This design was run with a modified .lib file in place of the original IHP SG13G2 PDK's. Gate delays, capacitances and power were changed (see the excerpt below), so these are not the results of the original IHP SG13G2. The PDK's .lef, .gds and wire RC files are unchanged.

<file path="src/rtl/sent_crc_engine.sv">
// sent_crc_engine
// Streaming CRC engine for the SENT receive path. One CRC_W-bit chunk is
// folded into the running remainder per cycle. The engine tracks frame
// boundaries and chunk count, and optionally appends one zero chunk
// (recommended/augmented mode). It then reports the final CRC together with
// a match flag against the CRC the decoder received.
// Instances: CRC4 fast channel (POLY=4'hD, SEED=4'h5) and
//            CRC6 serial message (POLY=6'h19, SEED=6'h15).
// CRC_W is only meaningful as 4 or 6.

module sent_crc_engine #(
    parameter int               CRC_W      = 4,
    parameter logic [CRC_W-1:0] POLY       = 4'hD,
    parameter logic [CRC_W-1:0] SEED       = 4'h5,
    parameter int               MAX_CHUNKS = 8
) (
    input  logic             clk,
    input  logic             reset,
    input  logic             din_valid,
    input  logic             din_sop,
    input  logic             din_eop,
    input  logic [CRC_W-1:0] din,
    input  logic             augment,
    input  logic [CRC_W-1:0] rx_crc,
    output logic             busy,
    output logic             crc_valid,
    output logic [CRC_W-1:0] crc_out,
    output logic             crc_match,
    output logic             crc_len_err,
    output logic             err_sync
);

    localparam int               CNT_W   = $clog2(MAX_CHUNKS + 1);
    localparam logic [CNT_W-1:0] CNT_ONE = CNT_W'(1);
    localparam logic [CNT_W-1:0] CNT_MAX = CNT_W'(MAX_CHUNKS);
    localparam logic [CNT_W-1:0] CNT_SAT = CNT_W'(MAX_CHUNKS + 1);

    typedef enum logic [1:0] {
        IDLE  = 2'd0,
        ACCUM = 2'd1,
        AUG   = 2'd2,
        DONE  = 2'd3
    } state_t;

    // Multiply the remainder by x^CRC_W modulo the generator: CRC_W
    // single-bit shifts, folding the polynomial in whenever the MSB drops out.
    function automatic logic [CRC_W-1:0] crc_step(input logic [CRC_W-1:0] c);
        logic [CRC_W-1:0] r;
        r = c;
        for (int i = 0; i < CRC_W; i++) begin
            if (r[CRC_W-1]) begin
                r = {r[CRC_W-2:0], 1'b0} ^ POLY;
            end else begin
                r = {r[CRC_W-2:0], 1'b0};
            end
        end
        return r;
    endfunction

    // Saturating chunk counter increment; saturation at MAX_CHUNKS+1 is
    // enough to flag an over-length frame without wrapping back to legal.
    function automatic logic [CNT_W-1:0] cnt_inc(input logic [CNT_W-1:0] n);
        logic [CNT_W-1:0] r;
        if (n == CNT_SAT) begin
            r = n;
        end else begin
            r = n + CNT_ONE;
        end
        return r;
    endfunction

    state_t           state_q,       state_d;
    logic [CRC_W-1:0] crc_q,         crc_d;
    logic [CNT_W-1:0] cnt_q,         cnt_d;
    logic             aug_q,         aug_d;
    logic [CRC_W-1:0] rx_crc_q,      rx_crc_d;
    logic             busy_q,        busy_d;
    logic             crc_valid_q,   crc_valid_d;
    logic [CRC_W-1:0] crc_out_q,     crc_out_d;
    logic             crc_match_q,   crc_match_d;
    logic             crc_len_err_q, crc_len_err_d;
    logic             err_sync_q,    err_sync_d;
    logic             sop_beat_s;

    assign sop_beat_s = din_valid & din_sop;

    // Next-state, remainder, counter and output computation for one beat.
    always_comb begin
        state_d       = state_q;
        crc_d         = crc_q;
        cnt_d         = cnt_q;
        aug_d         = aug_q;
        rx_crc_d      = rx_crc_q;
        crc_valid_d   = 1'b0;
        err_sync_d    = 1'b0;
        crc_out_d     = crc_out_q;
        crc_match_d   = crc_match_q;
        crc_len_err_d = crc_len_err_q;

        if (sop_beat_s) begin
            // A sop restarts the frame from any state; whatever was in
            // flight is abandoned and never reported.
            crc_d = crc_step(SEED) ^ din;
            cnt_d = CNT_ONE;
            aug_d = augment;
            if (din_eop) begin
                rx_crc_d = rx_crc;
                state_d  = augment ? AUG : DONE;
            end else begin
                state_d  = ACCUM;
            end
        end else begin
            case (state_q)
                IDLE, DONE: begin
                    // No frame is open: a data beat here is out of sync.
                    err_sync_d = din_valid;
                    state_d    = IDLE;
                end
                ACCUM: begin
                    if (din_valid) begin
                        crc_d = crc_step(crc_q) ^ din;
                        cnt_d = cnt_inc(cnt_q);
                        if (din_eop) begin
                            rx_crc_d = rx_crc;
                            state_d  = aug_q ? AUG : DONE;
                        end else begin
                            state_d  = ACCUM;
                        end
                    end else begin
                        state_d = ACCUM;
                    end
                end
                AUG: begin
                    // Appended zero chunk: the shift alone, nothing XORed in.
                    crc_d   = crc_step(crc_q);
                    state_d = DONE;
                end
                default: begin
                    state_d = IDLE;
                end
            endcase
        end

        // Results are latched on entry to DONE so they are visible, with
        // crc_valid, during the DONE cycle itself.
        if (state_d == DONE) begin
            crc_valid_d   = 1'b1;
            crc_out_d     = crc_d;
            crc_match_d   = (crc_d == rx_crc_d);
            crc_len_err_d = (cnt_d > CNT_MAX);
        end else begin
            crc_valid_d   = 1'b0;
        end

        busy_d = (state_d == ACCUM) || (state_d == AUG);
    end

    // State and registered outputs; reset discards any frame in progress.
    always_ff @(posedge clk or posedge reset) begin
        if (reset) begin
            state_q       <= IDLE;
            crc_q         <= SEED;
            cnt_q         <= {CNT_W{1'b0}};
            aug_q         <= 1'b0;
            rx_crc_q      <= {CRC_W{1'b0}};
            busy_q        <= 1'b0;
            crc_valid_q   <= 1'b0;
            crc_out_q     <= {CRC_W{1'b0}};
            crc_match_q   <= 1'b0;
            crc_len_err_q <= 1'b0;
            err_sync_q    <= 1'b0;
        end else begin
            state_q       <= state_d;
            crc_q         <= crc_d;
            cnt_q         <= cnt_d;
            aug_q         <= aug_d;
            rx_crc_q      <= rx_crc_d;
            busy_q        <= busy_d;
            crc_valid_q   <= crc_valid_d;
            crc_out_q     <= crc_out_d;
            crc_match_q   <= crc_match_d;
            crc_len_err_q <= crc_len_err_d;
            err_sync_q    <= err_sync_d;
        end
    end

    assign busy        = busy_q;
    assign crc_valid   = crc_valid_q;
    assign crc_out     = crc_out_q;
    assign crc_match   = crc_match_q;
    assign crc_len_err = crc_len_err_q;
    assign err_sync    = err_sync_q;

endmodule

</file>
<file path="config.mk">
export PLATFORM = ihp-sg13g2
export DESIGN_NAME = sent_crc_engine
export DESIGN_NICKNAME = d
export VERILOG_FILES = /design/src/rtl/sent_crc_engine.sv
export SDC_FILE = /design/constraint.sdc
export NUM_CORES = 1
export LEC_CHECK = 0
export ABC_AREA = 1
export BUFFER_PORTS_ARGS = -buffer_cell sg13g2_buf_2
export CORE_MARGIN = 20
export CORE_UTILIZATION = 56
export CTS_CLUSTER_SIZE = 7
export DETAILED_ROUTE_END_ITERATION = 8
export LIB_FILES = /design/modified/sg13g2_stdcell_typ_1p20V_25C.lib
export PLACE_DENSITY = 0.8
export SYNTH_ARGS = -nofsm -noshare
export SYNTH_HDL_FRONTEND = slang
export SYNTH_SLANG_ARGS = --single-unit
</file>
<file path="constraint.sdc">
create_clock -name clk -period 1.9 [get_ports clk]
set_input_delay 0.095 -clock clk [delete_from_list [all_inputs] [get_ports clk]]
set_output_delay 0.095 -clock clk [all_outputs]
set_load 0.05 [all_outputs]
</file>
<file path="ihp-sg13g2_excerpts/config.mk">
# Excerpt of ihp-sg13g2/config.mk
# The design's config.mk overrides what is set with ?=.
export DONT_USE_CELLS += \
sg13g2_lgcp_1 \
sg13g2_sighold \
sg13g2_slgcp_1 \
sg13g2_dfrbp_2
export IO_PLACER_V ?= Metal2
export IO_PLACER_H ?= Metal3
export MIN_ROUTING_LAYER    ?= Metal2
export MAX_ROUTING_LAYER    ?= Metal5
</file>
<file path="ihp-sg13g2_excerpts/tech.lef">
# Excerpt of ihp-sg13g2/lef/sg13g2_tech.lef
LAYER Metal1
  TYPE ROUTING ;
  DIRECTION HORIZONTAL ;
  PITCH 0.42 ;
  WIDTH 0.16 ;
END Metal1
LAYER Metal2
  TYPE ROUTING ;
  DIRECTION VERTICAL ;
  PITCH 0.48 ;
  WIDTH 0.20 ;
END Metal2
LAYER Metal3
  TYPE ROUTING ;
  DIRECTION HORIZONTAL ;
  PITCH 0.42 ;
  WIDTH 0.20 ;
END Metal3
LAYER Metal4
  TYPE ROUTING ;
  DIRECTION VERTICAL ;
  PITCH 0.48 ;
  WIDTH 0.20 ;
END Metal4
LAYER Metal5
  TYPE ROUTING ;
  DIRECTION HORIZONTAL ;
  PITCH 0.42 ;
  WIDTH 0.20 ;
END Metal5
# Excerpt of ihp-sg13g2/lef/sg13g2_stdcell.lef
SITE CoreSite
  CLASS CORE ;
  SIZE 0.48 BY 3.78 ;
END CoreSite
</file>
<file path="ihp-sg13g2_excerpts/setRC.tcl">
# Excerpt of ihp-sg13g2/setRC.tcl
# kohm/um and pF/um, for estimates until the routed wires are extracted.
set_layer_rc -layer Metal2 -resistance 2.53519E-03 -capacitance 1.69121E-04
set_layer_rc -layer Metal3 -resistance 1.54329E-03 -capacitance 1.82832E-04
set_layer_rc -layer Metal4 -resistance 6.31424E-04 -capacitance 1.66454E-04
set_layer_rc -layer Metal5 -resistance 6.84051E-04 -capacitance 8.57431E-05
set_wire_rc -signal -resistance 2.07259E-03 -capacitance 1.73072E-04
set_wire_rc -clock -resistance 2.48603E-03 -capacitance 1.44812E-04
</file>
<file path="ihp-sg13g2_excerpts/modified/cells.lib">
/* modified .lib: these are not the original PDK's values */
/* An excerpt, not the whole library; the values are the modified ones that the flow read. Cells:
   for some kinds of gate, the type with the most total area after synthesis (run 1). It also covers
   part of the worst setup path after layout (run 1). Some of that path's arcs have their delay
   table, with only the index points near the path's slews and loads. Of an arc's conditions, only
   those that set its delay on the path are kept. The other tables are samples, cut to their first
   index points. Other cells, attributes and tables are omitted. */
/* /design/modified/sg13g2_stdcell_typ_1p20V_25C.lib (modified) */
library (sg13g2_stdcell_typ_1p20V_25C) {
  delay_model : table_lookup;
  capacitive_load_unit (1,pf);
  leakage_power_unit : "1pW";
  time_unit : "1ns";
  voltage_unit : "1V";
  nom_voltage : 1.2;
  power_lut_template (POWER_7x7ds1) {
    variable_1 : input_transition_time;
    variable_2 : total_output_net_capacitance;
  }
  lu_table_template (TIMING_DELAY_7x7ds1) {
    variable_1 : input_net_transition;
    variable_2 : total_output_net_capacitance;
  }
  power_lut_template (passive_POWER_7x1ds1) {
    variable_1 : input_transition_time;
  }
  cell (sg13g2_a21oi_1) {
    area : 9.072;
    cell_leakage_power : 85.8578;
    pin (Y) {
      direction : "output";
      function : "!((A1*A2)+B1)";
      max_capacitance : 0.3;
      timing () {
        related_pin : "A1";
        timing_sense : negative_unate;
        timing_type : combinational;
        cell_rise (TIMING_DELAY_7x7ds1) {
          index_1 ("0.0186, 0.0966");
          index_2 ("0.001, 0.0234, 0.039");
          values ( \
            "0.0445647, 0.169768, 0.255299", \
            "0.0690154, 0.200604, 0.286538" \
          );
        }
      }
      internal_power () {
        related_pin : "B1";
        rise_power (POWER_7x7ds1) {
          index_1 ("0.0186, 0.0966");
          index_2 ("0.001, 0.0234");
          values ( \
            "0.00154335, 0.00185128", \
            "0.00150244, 0.00168001" \
          );
        }
      }
    }
    pin (A1) {
      direction : "input";
      capacitance : 0.00313448;
    }
    pin (A2) {
      direction : "input";
      capacitance : 0.00317147;
    }
    pin (B1) {
      direction : "input";
      capacitance : 0.00299342;
    }
  }
  cell (sg13g2_and2_1) {
    area : 9.072;
    cell_leakage_power : 121.097;
    pin (X) {
      direction : "output";
      function : "(A*B)";
      max_capacitance : 0.3;
      timing () {
        related_pin : "A";
        timing_sense : positive_unate;
        timing_type : combinational;
        cell_rise (TIMING_DELAY_7x7ds1) {
          index_1 ("0.0186, 0.0966, 0.174");
          index_2 ("0.001, 0.0234");
          values ( \
            "0.0735902, 0.149941", \
            "0.109321, 0.186752", \
            "0.132768, 0.211116" \
          );
        }
      }
    }
    pin (A) {
      direction : "input";
      capacitance : 0.00322905;
    }
    pin (B) {
      direction : "input";
      capacitance : 0.00322087;
    }
  }
  cell (sg13g2_buf_8) {
    area : 23.5872;
    cell_leakage_power : 353.272;
    pin (X) {
      direction : "output";
      function : "A";
      max_capacitance : 2.4;
      timing () {
        related_pin : "A";
        timing_sense : positive_unate;
        timing_type : combinational;
        cell_rise (TIMING_DELAY_7x7ds1) {
          index_1 ("0.0186, 0.0966, 0.174");
          index_2 ("0.001, 0.1872, 0.312");
          values ( \
            "0.0631336, 0.145443, 0.195013", \
            "0.105857, 0.189495, 0.238897", \
            "0.133652, 0.219509, 0.268804" \
          );
        }
      }
    }
    pin (A) {
      direction : "input";
      capacitance : 0.0093367;
    }
  }
  cell (sg13g2_dfrbpq_1) {
    area : 48.9888;
    cell_leakage_power : 306.31;
    pin (Q) {
      direction : "output";
      function : "IQ";
      max_capacitance : 0.3;
    }
    pin (CLK) {
      direction : "input";
      capacitance : 0.00365598;
      internal_power () {
        rise_power (passive_POWER_7x1ds1) {
          index_1 ("0.0186, 0.0966");
          values ( \
            "0.0112677, 0.0108737" \
          );
        }
      }
    }
    pin (D) {
      direction : "input";
      capacitance : 0.0018739;
    }
    pin (RESET_B) {
      direction : "input";
      capacitance : 0.00671439;
    }
    ff (IQ,IQN) {
      clear : "RESET_B'";
      clocked_on : "CLK";
      next_state : "D";
    }
  }
  cell (sg13g2_dfrbpq_2) {
    area : 50.8032;
    pin (Q) {
      direction : "output";
      function : "IQ";
      max_capacitance : 0.6;
      timing () {
        related_pin : "CLK";
        timing_sense : non_unate;
        timing_type : rising_edge;
        cell_rise (TIMING_DELAY_7x7ds1) {
          index_1 ("0.0186, 0.0966");
          index_2 ("0.001, 0.0468");
          values ( \
            "0.170829, 0.24403", \
            "0.209129, 0.282321" \
          );
        }
      }
    }
    pin (CLK) {
      direction : "input";
      capacitance : 0.00366836;
    }
    pin (D) {
      direction : "input";
      capacitance : 0.00187873;
    }
    pin (RESET_B) {
      direction : "input";
      capacitance : 0.00677255;
    }
    ff (IQ,IQN) {
      clear : "RESET_B'";
      clocked_on : "CLK";
      next_state : "D";
    }
  }
  cell (sg13g2_inv_1) {
    area : 5.4432;
    cell_leakage_power : 39.692;
    pin (Y) {
      direction : "output";
      function : "!(A)";
      max_capacitance : 0.3;
    }
    pin (A) {
      direction : "input";
      capacitance : 0.00418648;
    }
  }
  cell (sg13g2_inv_2) {
    area : 7.2576;
    pin (Y) {
      direction : "output";
      function : "!(A)";
      max_capacitance : 0.6;
      timing () {
        related_pin : "A";
        timing_sense : negative_unate;
        timing_type : combinational;
        cell_rise (TIMING_DELAY_7x7ds1) {
          index_1 ("0.0186, 0.0966, 0.174, 0.3294");
          index_2 ("0.001, 0.0468, 0.078");
          values ( \
            "0.0302202, 0.142471, 0.215558", \
            "0.0568913, 0.21415, 0.290168", \
            "0.0698418, 0.270577, 0.355718", \
            "0.0853016, 0.358427, 0.46569" \
          );
        }
      }
    }
    pin (A) {
      direction : "input";
      capacitance : 0.00828532;
    }
  }
  cell (sg13g2_nand2_1) {
    area : 7.2576;
    cell_leakage_power : 36.5605;
    pin (Y) {
      direction : "output";
      function : "!(A*B)";
      max_capacitance : 0.3;
      internal_power () {
        related_pin : "B";
        rise_power (POWER_7x7ds1) {
          index_1 ("0.0186, 0.0966");
          index_2 ("0.001, 0.0234, 0.039");
          values ( \
            "0.00145779, 0.00156805, 0.00154961", \
            "0.00134379, 0.00146632, 0.0014702" \
          );
        }
      }
    }
    pin (A) {
      direction : "input";
      capacitance : 0.00294365;
    }
    pin (B) {
      direction : "input";
      capacitance : 0.00303768;
    }
  }
  cell (sg13g2_nand3_1) {
    area : 9.072;
    pin (Y) {
      direction : "output";
      function : "!(A*B*C)";
      max_capacitance : 0.3;
      timing () {
        related_pin : "C";
        timing_sense : negative_unate;
        timing_type : combinational;
        cell_fall (TIMING_DELAY_7x7ds1) {
          index_1 ("0.0186, 0.0966, 0.174");
          index_2 ("0.001, 0.0234, 0.039");
          values ( \
            "0.0697243, 0.234866, 0.34824", \
            "0.101129, 0.272991, 0.386973", \
            "0.121865, 0.305223, 0.420707" \
          );
        }
      }
    }
    pin (A) {
      direction : "input";
      capacitance : 0.00293737;
    }
    pin (B) {
      direction : "input";
      capacitance : 0.00306968;
    }
    pin (C) {
      direction : "input";
      capacitance : 0.00303875;
    }
  }
  cell (sg13g2_nor2_1) {
    area : 7.2576;
    cell_leakage_power : 62.1926;
    pin (Y) {
      direction : "output";
      function : "!(A+B)";
      max_capacitance : 0.3;
    }
    pin (A) {
      direction : "input";
      capacitance : 0.00310149;
    }
    pin (B) {
      direction : "input";
      capacitance : 0.00297744;
    }
  }
  cell (sg13g2_nor2_2) {
    area : 10.8864;
    pin (Y) {
      direction : "output";
      function : "!(A+B)";
      max_capacitance : 0.3;
      timing () {
        related_pin : "B";
        timing_sense : negative_unate;
        timing_type : combinational;
        cell_fall (TIMING_DELAY_7x7ds1) {
          index_1 ("0.0966, 0.174");
          index_2 ("0.001, 0.0234");
          values ( \
            "0.0641313, 0.144503", \
            "0.0806458, 0.187354" \
          );
        }
      }
    }
    pin (A) {
      direction : "input";
      capacitance : 0.00591939;
    }
    pin (B) {
      direction : "input";
      capacitance : 0.00571641;
    }
  }
  cell (sg13g2_o21ai_1) {
    area : 9.072;
    cell_leakage_power : 75.984;
    pin (Y) {
      direction : "output";
      function : "!((A1+A2)*B1)";
      max_capacitance : 0.3;
      timing () {
        related_pin : "B1";
        timing_sense : negative_unate;
        timing_type : combinational;
        when : "(!A1 * A2)";
        cell_rise (TIMING_DELAY_7x7ds1) {
          index_1 ("0.0186, 0.0966, 0.174");
          index_2 ("0.001, 0.0234");
          values ( \
            "0.0406275, 0.160988", \
            "0.0774876, 0.228247", \
            "0.0968941, 0.284348" \
          );
        }
      }
    }
    pin (A1) {
      direction : "input";
      capacitance : 0.00418072;
    }
    pin (A2) {
      direction : "input";
      capacitance : 0.00414234;
    }
    pin (B1) {
      direction : "input";
      capacitance : 0.00397994;
    }
  }
  cell (sg13g2_xnor2_1) {
    area : 14.5152;
    cell_leakage_power : 136.337;
    pin (Y) {
      direction : "output";
      function : "!(A^B)";
      max_capacitance : 0.3;
      timing () {
        related_pin : "A";
        timing_sense : non_unate;
        timing_type : combinational;
        cell_rise (TIMING_DELAY_7x7ds1) {
          index_1 ("0.0186, 0.0966");
          index_2 ("0.001, 0.0234");
          values ( \
            "0.0734347, 0.25166", \
            "0.110616, 0.295087" \
          );
        }
      }
    }
    pin (A) {
      direction : "input";
      capacitance : 0.00567801;
    }
    pin (B) {
      direction : "input";
      capacitance : 0.00513919;
    }
  }
}
</file>
(results with the modified .lib)
Yosys cells after proc, flatten, opt, wreduce, memory -nomap -nowiden
Index checks and enable logic that the tools add are counted.

$add $sub $neg: 1. Magnitude comparators: 1. Equality and inequality tests: 8. Mux-type cells: 46. Bitwise gates (word level): 10. Reduce and logical (&&, ||, !) cells: 3.

Operators with widths (number): 4-bit two-way mux (35); 3-bit NOT (7); 2-bit == test (second input constant) (4); 2-bit two-way mux (4); 4-bit case mux with 2 select lines (1); 2-bit case mux with 3 select lines (1); 1-bit two-way mux (5); 4-bit by 1-bit adder with 4-bit output (second input constant) (1); 2-bit by 1-bit == test with 1-bit output (second input constant) (2); 4-bit == test (1); 4-bit == test (second input constant) (1); 4-bit > comparator (second input constant) (1); 4-bit XOR (1); 2-bit logical NOT (1); 2-bit NOT (1); 2-bit OR reduction (1); 1-bit bitwise AND (1); 1-bit logical OR (1).

Bits in registers: 24. Input port bits: 14. Output and inout port bits: 9. Logic and storage cells: 80.

Depth between registers and ports, before layout
Gate-level depths: netlist (run 1).

Word-level depth: 25. Depth in mapped cells: 14. Depth with buffers taken out: 14.

Worst setup path before layout (run 1)
OpenSTA, ideal clock, no wires.

Path type: reg2reg. From: register state_q[0]. To: register crc_len_err_q (netlist: crc_len_err). Setup time: 143 ps. Arrival: 1448 ps. Required time: 1757 ps. Slack: 310 ps. Stages on the path, launching flop included: 11. Path buffers: 0. Period minus slack after synthesis: 1590 ps. Cell sequence: dfrbpq_1 -> inv_4 -> nor2_2 -> nand2_2 -> inv_2 -> nand3_1 -> nor2_2 -> nor2_2 -> nor3_2 -> nand3_1 -> o21ai_1.

Elaborated cells on any way between the ends: 11. Classes of those cells: 1 x order compare; 4 x eq/ne; 4 x mux; 2 x reduce/logical.

RTL lines: from (decl) (line 72) `state_t state_q, state_d;`; from (signal assigned) (line 173) `state_q <= state_d;`; 2-bit by 1-bit == test with 1-bit output (line 113) `case (state_q)`; 4-bit two-way mux (line 113); 4-bit two-way mux (line 100) `if (sop_beat_s) begin`; named net cnt_d[3] (line 74) `logic [CNT_W-1:0] cnt_q, cnt_d;`; 4-bit > comparator (line 150) `crc_len_err_d = (cnt_d > CNT_MAX);`; to (signal assigned) (line 182) `crc_len_err_q <= crc_len_err_d;`; to (decl) (line 81) `logic crc_len_err_q, crc_len_err_d;`.

The timed path passes the listed nets, and every way through them passes these cells. A chain may end at the register's enable or synchronous reset.

Worst setup path in the final report (run 1)
Ends and elaborated chain as after synthesis.

Use of the excerpt's cells after synthesis (run 1)
Instances and area: dfrbpq_1 (number 24, area 1175.7 um^2); nand2_1 (number 38, area 275.8 um^2); a21oi_1 (number 23, area 208.7 um^2); xnor2_1 (number 9, area 130.6 um^2); inv_1 (number 23, area 125.2 um^2); nor2_1 (number 9, area 65.3 um^2); nand3_1 (number 7, area 63.5 um^2); o21ai_1 (number 4, area 36.3 um^2); nor2_2 (number 3, area 32.7 um^2); buf_8 (number 1, area 23.6 um^2); inv_2 (number 3, area 21.8 um^2); and2_1 (number 1, area 9.1 um^2); other types (12) (number 24, area 270.3 um^2); all cells (number 169, area 2438.5 um^2).

Slew, load and delay along the final worst setup path (run 1)
Loads are pin plus wire capacitance. Wire resistance can move a delay away from a plain table lookup.

Path type: reg2reg. Launch clock arrival: 0.2502 ns.

Arcs: dfrbpq_2 (timing arc CLK->Q, edge in and out rise->rise, input wire delay 0.0000 ns, input slew 0.0944 ns, fanout 2, output load 0.0251 pF, cell delay 0.2464 ns, arrival at the output 0.4966 ns); inv_4 (timing arc A->Y, edge in and out rise->fall, input wire delay 0.0003 ns, input slew 0.0638 ns, fanout 2, output load 0.0119 pF, cell delay 0.0574 ns, arrival at the output 0.5543 ns); nor2_2 (timing arc A->Y, edge in and out fall->rise, input wire delay 0.0001 ns, input slew 0.0377 ns, fanout 3, output load 0.0165 pF, cell delay 0.1534 ns, arrival at the output 0.7079 ns); nand2_2 (timing arc B->Y, edge in and out rise->fall, input wire delay 0.0002 ns, input slew 0.1468 ns, fanout 4, output load 0.0222 pF, cell delay 0.1508 ns, arrival at the output 0.8589 ns); inv_2 (timing arc A->Y, edge in and out fall->rise, input wire delay 0.0002 ns, input slew 0.1075 ns, fanout 2, output load 0.0073 pF, cell delay 0.0813 ns, arrival at the output 0.9404 ns); nand3_1 (timing arc C->Y, edge in and out rise->fall, input wire delay 0.0000 ns, input slew 0.0632 ns, fanout 3, output load 0.0196 pF, cell delay 0.2274 ns, arrival at the output 1.1678 ns); nor2_2 (timing arc A->Y, edge in and out fall->rise, input wire delay 0.0004 ns, input slew 0.2203 ns, fanout 2, output load 0.0117 pF, cell delay 0.2046 ns, arrival at the output 1.3727 ns); nor2_2 (timing arc B->Y, edge in and out rise->fall, input wire delay 0.0001 ns, input slew 0.1410 ns, fanout 1, output load 0.0074 pF, cell delay 0.1007 ns, arrival at the output 1.4735 ns); nor3_2 (timing arc C->Y, edge in and out fall->rise, input wire delay 0.0001 ns, input slew 0.0660 ns, fanout 2, output load 0.0074 pF, cell delay 0.1489 ns, arrival at the output 1.6225 ns); nand3_1 (timing arc C->Y, edge in and out rise->fall, input wire delay 0.0001 ns, input slew 0.1440 ns, fanout 1, output load 0.0046 pF, cell delay 0.1426 ns, arrival at the output 1.7652 ns); o21ai_1 (timing arc B1->Y, edge in and out fall->rise, input wire delay 0.0000 ns, input slew 0.0868 ns, fanout 1, output load 0.0060 pF, cell delay 0.1058 ns, arrival at the output 1.8710 ns).

Arrival: 1.8711 ns. Required time: 1.9946 ns. Slack: 0.1234 ns.

(results with the modified .lib)
==> flow_summary.yaml, run 1 <==
pwr:
  p_switching_mw: 0.706
  power.density_mw_per_mm2: 691
  p_leak_nw: 51.5
  ir_worst_vdd_mv: 7.50
  power_mw: 1.91
  power_frac_seq_pct: 53.8
  p_clk_share_pct: 8.5
  comb_power_share_pct: 37.7
  p_sw_share_pct: 36.9
  internal_power_mw: 1.21
placed_design:
  place.gp.congestion: 0.488
  dpl.hpwl_mm: 3.53
  io_buffers: 22
sta:
  tightest_slew_ns: 0.319
  drv_fanout: 0
  fin_skew_ns: 0.00632
  tns_ns: 0
  finalSetupViolCount: 0
  report.final.slew_viol_count: 0
  finalHoldViolCount: 0
  relSlewSlack_pct: 87.3
  period_share_pct: 93.5
  period_needed_ns: 1.78
  fmax_ghz: 0.563
worst_setup_path:
  cp.arrival_ns: 1.87
  r2r-start: "state_q[0]"
  r2r_setup_slack_ns: 0.12
  cp-end-kind: "flip-flop"
  worst_r2r_endpoint: "crc_len_err"
  worst-r2r-cell-count: 10
  max_stage_delay_ns: 0.25
  worstPathMaxFanout: 4
  critical_path.most_common_cell: "nor2_2"
  critPathSlowestCell: "dfrbpq_2"
  worstPathCellList: "inv_4, nor2_2, nand2_2, inv_2, nand3_1, nor2_2, nor2_2, nor3_2, nand3_1, o21ai_1"
  crit_required_ns: 1.99
  cp-start-kind: "flip-flop"
  path_class: "flip-flop to flip-flop"
drt:
  drt_iter0_drc: 75
  wire_per_inst_um: 21.7
  wl_metal2_mm: 2.34
  viasPerCell: 5.72
  drc: 0
  metal3WireLength_mm: 2.01
  first_pass_iters: 4
  drtAntennaViolNets: 0
  wl_metal4_um: 170
  vias: 1189
  drt_wl_total_mm: 4.52
floorplan:
  die_width_um: 106
  core_area_mm2: 0.00398
  rows: 16
  die-area_mm2: 0.0112
  initial_core_util_pct: 61.3
  n_tap_cell: 0
  ios: 23
  die_h_um: 106
clock_network:
  clk_pin_slew_ns: 0.09
  cts_tree: "built"
  insertion_delay_ns: 0.25
  htree_levels: 2
  numCtsBuffers: 5
  ctsLongestPathBuffers: 2
  cts_sinks: 24
  root_buffer: "buf_2"
cells_and_area:
  fin_nets: 224
  num_antenna_cells: 0
  area_delta_synth_final_pct: 13.7
  drive_gt1_share_pct: 19.7
logic_synthesis:
  syn_area_mm2: 0.00244
  synth_top_area_cell: "dfrbpq_1"
  synth_fp_nets: 183
  ys_types: 24
  syn-instance-count: 169
  synth.avg_cell_area_um2: 14.4
  yosys_warnings: 1
  ys_ff_latch: 24
  yosysSeqAreaShare_pct: 48.2
  synth_top_area_share_pct: 48.2
  ys_top_cells_by_area: "dfrbpq_1 (48%), nand2_1 (11%), a21oi_1 (8.6%), xnor2_1 (5.4%), inv_1 (5.1%)"
global_route:
  grt.busiest_layer: "Metal2"
  antenna_found_initial: 0
  grt_first_pass_wirelength_mm: 7.33
  grt_overflow: 0
  grt_util_metal4_pct: 0
  grt_pass1_vias: 1234
  grt_max_degree: 9
  use_metal3_pct: 9.68
  grtUsageTotal_pct: 6.12
  grt_util_metal2_pct: 15.6
worst_hold_path:
  hold_path_class: "input pin to flip-flop"
  hp-start: "din_eop"
  holdPathEnd: "state_q[0]"
  whs_path_depth: 2
run:
  cap_violations: 0
run_status:
  status: "completed"
-- through the flow --
| stage | instance area [um^2] | utilization, % | setup slack (ns) | hold slack (ns) | std cells |
|---|---|---|---|---|---|
| 3_3_place_gp | 2660 | 66.8 | 0.178 | 0.297 | 195 |
| 6_report | 2770 | 69.7 | 0.123 | 0.0525 | 208 |
| 3_5_place_dp | 2660 | 66.8 | 0.0941 | 0.290 | 195 |
| 4_1_cts | 2700 | 68.0 | 0.0254 | 0.00564 | 200 |
| 2_1_floorplan | 2440 | - | 0.310 | 0.179 | 169 |
| 5_1_grt | 2770 | 69.7 | -0.0833 | 0.0252 | 208 |
-- what timing repair did --
item,CTS,global route
setup buffers,0,7
hold endpoints to repair,0,1
setup endpoints to repair,0,5
hold buffers,0,1
gates resized for setup,0,1
-- worst max path at each step --
stage	start	endpoint	slack (ns)	depth (start not counted)
after floorplan	state_q[0]	crc_len_err	0.31	10
after global placement	state_q[0]	crc_len_err	0.18	10
after detailed placement	state_q[0]	crc_len_err	0.09	10
after CTS	state_q[0]	crc_len_err	0.03	10
after global routing	state_q[0]	crc_len_err	-0.08	10
final	state_q[0]	crc_len_err	0.12	10
-- flip-flops by register name (all words and copies together), names as in the netlist --
signal / flops
crc_len_err: 1
cnt_q: 4
aug_q: 1
rx_crc_q: 4
state_q: 2
busy: 1
crc_match: 1
crc_out: 4
crc_valid: 1
crc_q: 4
err_sync: 1
-- placed cells by master (no fill, tap or decap) --
cell type	instances
nand2_2	2
dlygate4sd3_1	1
xor2_1	2
nand2_1	38
a21o_1	1
dfrbpq_2	1
o21ai_1	4
xnor2_1	9
nor2b_1	3
buf_4	1
nor2_1	9
a221oi_1	3
a21oi_2	1
inv_1	23
inv_4	2
nor2_2	3
buf_1	13
inv_2	3
dfrbpq_1	23
a21oi_1	23
a22oi_1	2
nand2b_1	4
and2_1	1
nor3_2	1
nor4_1	1
buf_2	27
nand3_1	7
-- area by class of cell --
| type | count | area [um^2] |
|---|---|---|
| repair buffers | 37 | 325 |
| clock buffers | 5 | 45.4 |
| multi-input cells | 114 | 1060 |
| fillers | 211 | 1200 |
| inverters | 28 | 169 |
| flip-flops and latches | 24 | 1180 |
-- synth_stat cells --
library cell and number:
nand2_1 38, nor3_2 1, inv_2 3, xnor2_1 9, nor2_1 9, and2_1 1, o21ai_1 4, nor4_1 1
buf_8 1, a221oi_1 3, xor2_1 2, a21oi_1 23, a21o_1 1, nand2b_1 4, a22oi_1 2, buf_1 2
nand2_2 2, inv_4 2, a21oi_2 1, nand3_1 7, nor2b_1 3, dfrbpq_1 24, inv_1 23, nor2_2 3
-- logic make-up (layout without fill, tap and decap cells) --
family / after synthesis / after routing / share of synthesized area, %
DFF: 24 / 24 / 48.2
buffers and inverters: 31 / 70 / 8.48
AOI/OAI and AO/OA: 34 / 34 / 13.8
and+or+nand+nor: 69 / 69 / 22.9
xor gates and xnor gates: 11 / 11 / 6.55
-- layer usage --
| layer | share of wire, % | vias up |
|---|---|---|
| Metal1 | - | 638 |
| Metal2 | 52 | 520 |
| Metal3 | 44 | 31 |
| Metal4 | 3.8 | 0 |
| Metal5 | 0 | - |
-- power groups by stage --
stage               clock network [mW]  logic, mW  registers, mW
floorplan                            0      0.443           1.13
global placement                     0      0.672           1.04
detailed placement                   0      0.700           1.05
CTS                              0.165      0.703           1.03
global route                     0.185      0.813           1.04
finish                           0.162      0.722           1.03
-- worst max-delay path: cells and delay by family (launching register included) --
kind | cells | cell delay, ns
flip-flops | 1 | 0.25
AO/OA/AOI/OAI | 1 | 0.11
AND/OR/NAND/NOR | 7 | 1.12
buffers and inverters | 2 | 0.14
No activity file was read; power rests on OpenSTA's default activity.
==> run 2: changes to the inputs <==
--- a/config.mk
+++ b/config.mk
@@ -12,6 +12,7 @@
 export CTS_CLUSTER_SIZE = 7
 export DETAILED_ROUTE_END_ITERATION = 8
 export LIB_FILES = /design/modified/sg13g2_stdcell_typ_1p20V_25C.lib
+export MAX_ROUTING_LAYER = Metal4
 export PLACE_DENSITY = 0.8
 export SYNTH_ARGS = -nofsm -noshare
 export SYNTH_HDL_FRONTEND = slang
(results with the modified .lib)
==> run 2 against run 1 <==
Net effect: sequential power about the same; register-to-register slack is essentially flat; combinational power about the same; via count rose by 0.25%; cell count unchanged; non-clock buffer count unchanged; highest routed layer unchanged.
==> flow_summary.yaml, run 2 (synthesis gave the netlist of run 1 again) <==
worst_setup_path:
  cp-start-kind: "flip-flop"
  cp.arrival_ns: 1.88
  r2r-start: "state_q[0]"
  crit_path_start: "state_q[0]"
  cp-end-kind: "flip-flop"
  path_class: "flip-flop to flip-flop"
  worst_r2r_endpoint: "crc_len_err"
  r2r_setup_slack_ns: 0.11
  crit_required_ns: 1.99
  worst-r2r-cell-count: 10
  worstPathMaxFanout: 4
sta:
  tightest_slew_ns: 0.318
  period_needed_ns: 1.79
  report.final.slew_viol_count: 0
  setup_ws_ns: 0.109
  drv_fanout: 0
  finalHoldViolCount: 0
  period_share_pct: 94.2
  holdWs_ns: 0.0442
  relSlewSlack_pct: 87.3
  fmax_ghz: 0.558
  finalSetupViolCount: 0
  fin_skew_ns: 0.00889
pwr:
  comb_power_share_pct: 37.8
  p_leak_nw: 51.5
  power_mw: 1.91
  p_sw_share_pct: 36.9
  power_frac_seq_pct: 53.8
  ir_worst_vdd_mv: 7.50
  p_switching_mw: 0.706
  power.density_mw_per_mm2: 691
  internal_power_mw: 1.21
  p_clk_share_pct: 8.4
placed_design:
  place_ws_ns: 0.0941
  place.gp.congestion: 0.600
  dpl.hpwl_mm: 3.53
  io_buffers: 22
  dp_cells: 195
clock_network:
  clk_pin_slew_ns: 0.10
  cts_sinks: 24
  insertion_delay_ns: 0.25
  ctsLongestPathBuffers: 2
  root_buffer: "buf_2"
  numCtsBuffers: 5
  htree_levels: 2
  cts_tree: "built"
cells_and_area:
  final_util_pct: 69.7
  layout_commonest_cell: "nand2_1"
  area_delta_synth_final_pct: 13.7
  drive_gt1_share_pct: 19.7
  num_antenna_cells: 0
  fin_nets: 224
  final_cell_mix: "nand2_1 (38), buf_2 (27), inv_1 (23), a21oi_1 (23), dfrbpq_1 (23)"
  final_cells: 208
  fillerInstances: 211
run_status:
  status: "completed"
drt:
  wire_per_inst_um: 21.8
  drt_wl_total_mm: 4.54
  first_pass_iters: 4
  drtAntennaViolNets: 0
  viasPerCell: 5.73
  drt_iter0_drc: 94
  drc: 0
  vias: 1192
floorplan:
  core_area_mm2: 0.00398
  initial_core_util_pct: 61.3
  rows: 16
  die-area_mm2: 0.0112
  n_tap_cell: 0
  die_width_um: 106
  ios: 23
  die_h_um: 106
worst_hold_path:
  holdPathEnd: "state_q[0]"
  hp-start: "din_eop"
  hold_path_class: "input pin to flip-flop"
  whs_path_depth: 2
run:
  cap_violations: 0
global_route:
  grtUsageTotal_pct: 8.54
  grt_overflow: 0
  grt_pass1_vias: 1234
  grt_first_pass_wirelength_mm: 7.39
  antenna_found_initial: 0
  grt_max_degree: 9
## run 2: cell counts in the layout (fill, tap and decap cells not counted)
Identical to the previous run, type by type.
## run 2: timing repair
action	4_1_cts	5_1_grt
setup buffers	0	7
gates resized for setup	0	1
hold endpoints to repair	0	1
endpoints found under the setup margin	0	5
hold buffers	0	1
## run 2: area by class of cell
type | instances | area [um^2] | share of cell area [%]
clock buffer | 5 | 45.4 | 1.64
inverter | 28 | 169 | 6.09
multi-input combinational | 114 | 1060 | 38.1
sequential | 24 | 1180 | 42.5
timing repair buffer | 37 | 325 | 11.7
## run 2: metal layers
metal   routed length (um)  part of all wire [%]  track usage, %  vias to the layer above
Metal4                 167                   3.7               0                        0
Metal5                   0                     0               -                        -
Metal3                1990                    44            9.68                       29
Metal1                   -                     -               -                      637
Metal2                2380                    53            15.6                      526
## run 2: per-stage QoR
stage	setup TNS, ns	instance area (um^2)
2_1_floorplan	0	2440
3_3_place_gp	0	2660
3_5_place_dp	0	2660
4_1_cts	0	2700
5_1_grt	-0.102	2770
6_report	0	2770
## run 2: worst max path at each step
| stage | endpoint | slack (ns) |
|---|---|---|
| after floorplan | crc_len_err | 0.31 |
| after global placement | crc_len_err | 0.18 |
| after detailed placement | crc_len_err | 0.09 |
| after CTS | crc_len_err | 0.03 |
| after global routing | crc_len_err | -0.08 |
| final | crc_len_err | 0.11 |
## run 2: power by group through the flow
| stage | clock network [mW] | logic (mW) | registers, mW |
|---|---|---|---|
| after detailed placement | 0 | 0.700 | 1.05 |
| final | 0.162 | 0.723 | 1.03 |
| after CTS | 0.165 | 0.703 | 1.03 |
| after global routing | 0.185 | 0.813 | 1.04 |
| after floorplan | 0 | 0.443 | 1.13 |
| after global placement | 0 | 0.672 | 1.04 |
## run 2: critical path, cell delays in order (launching register included)
cell      delay [ns]
dfrbpq_2        0.25
inv_4           0.06
nor2_2          0.15
nand2_2         0.15
inv_2           0.08
nand3_1         0.23
nor2_2          0.21
nor2_2          0.10
nor3_2          0.15
nand3_1         0.14
o21ai_1         0.11
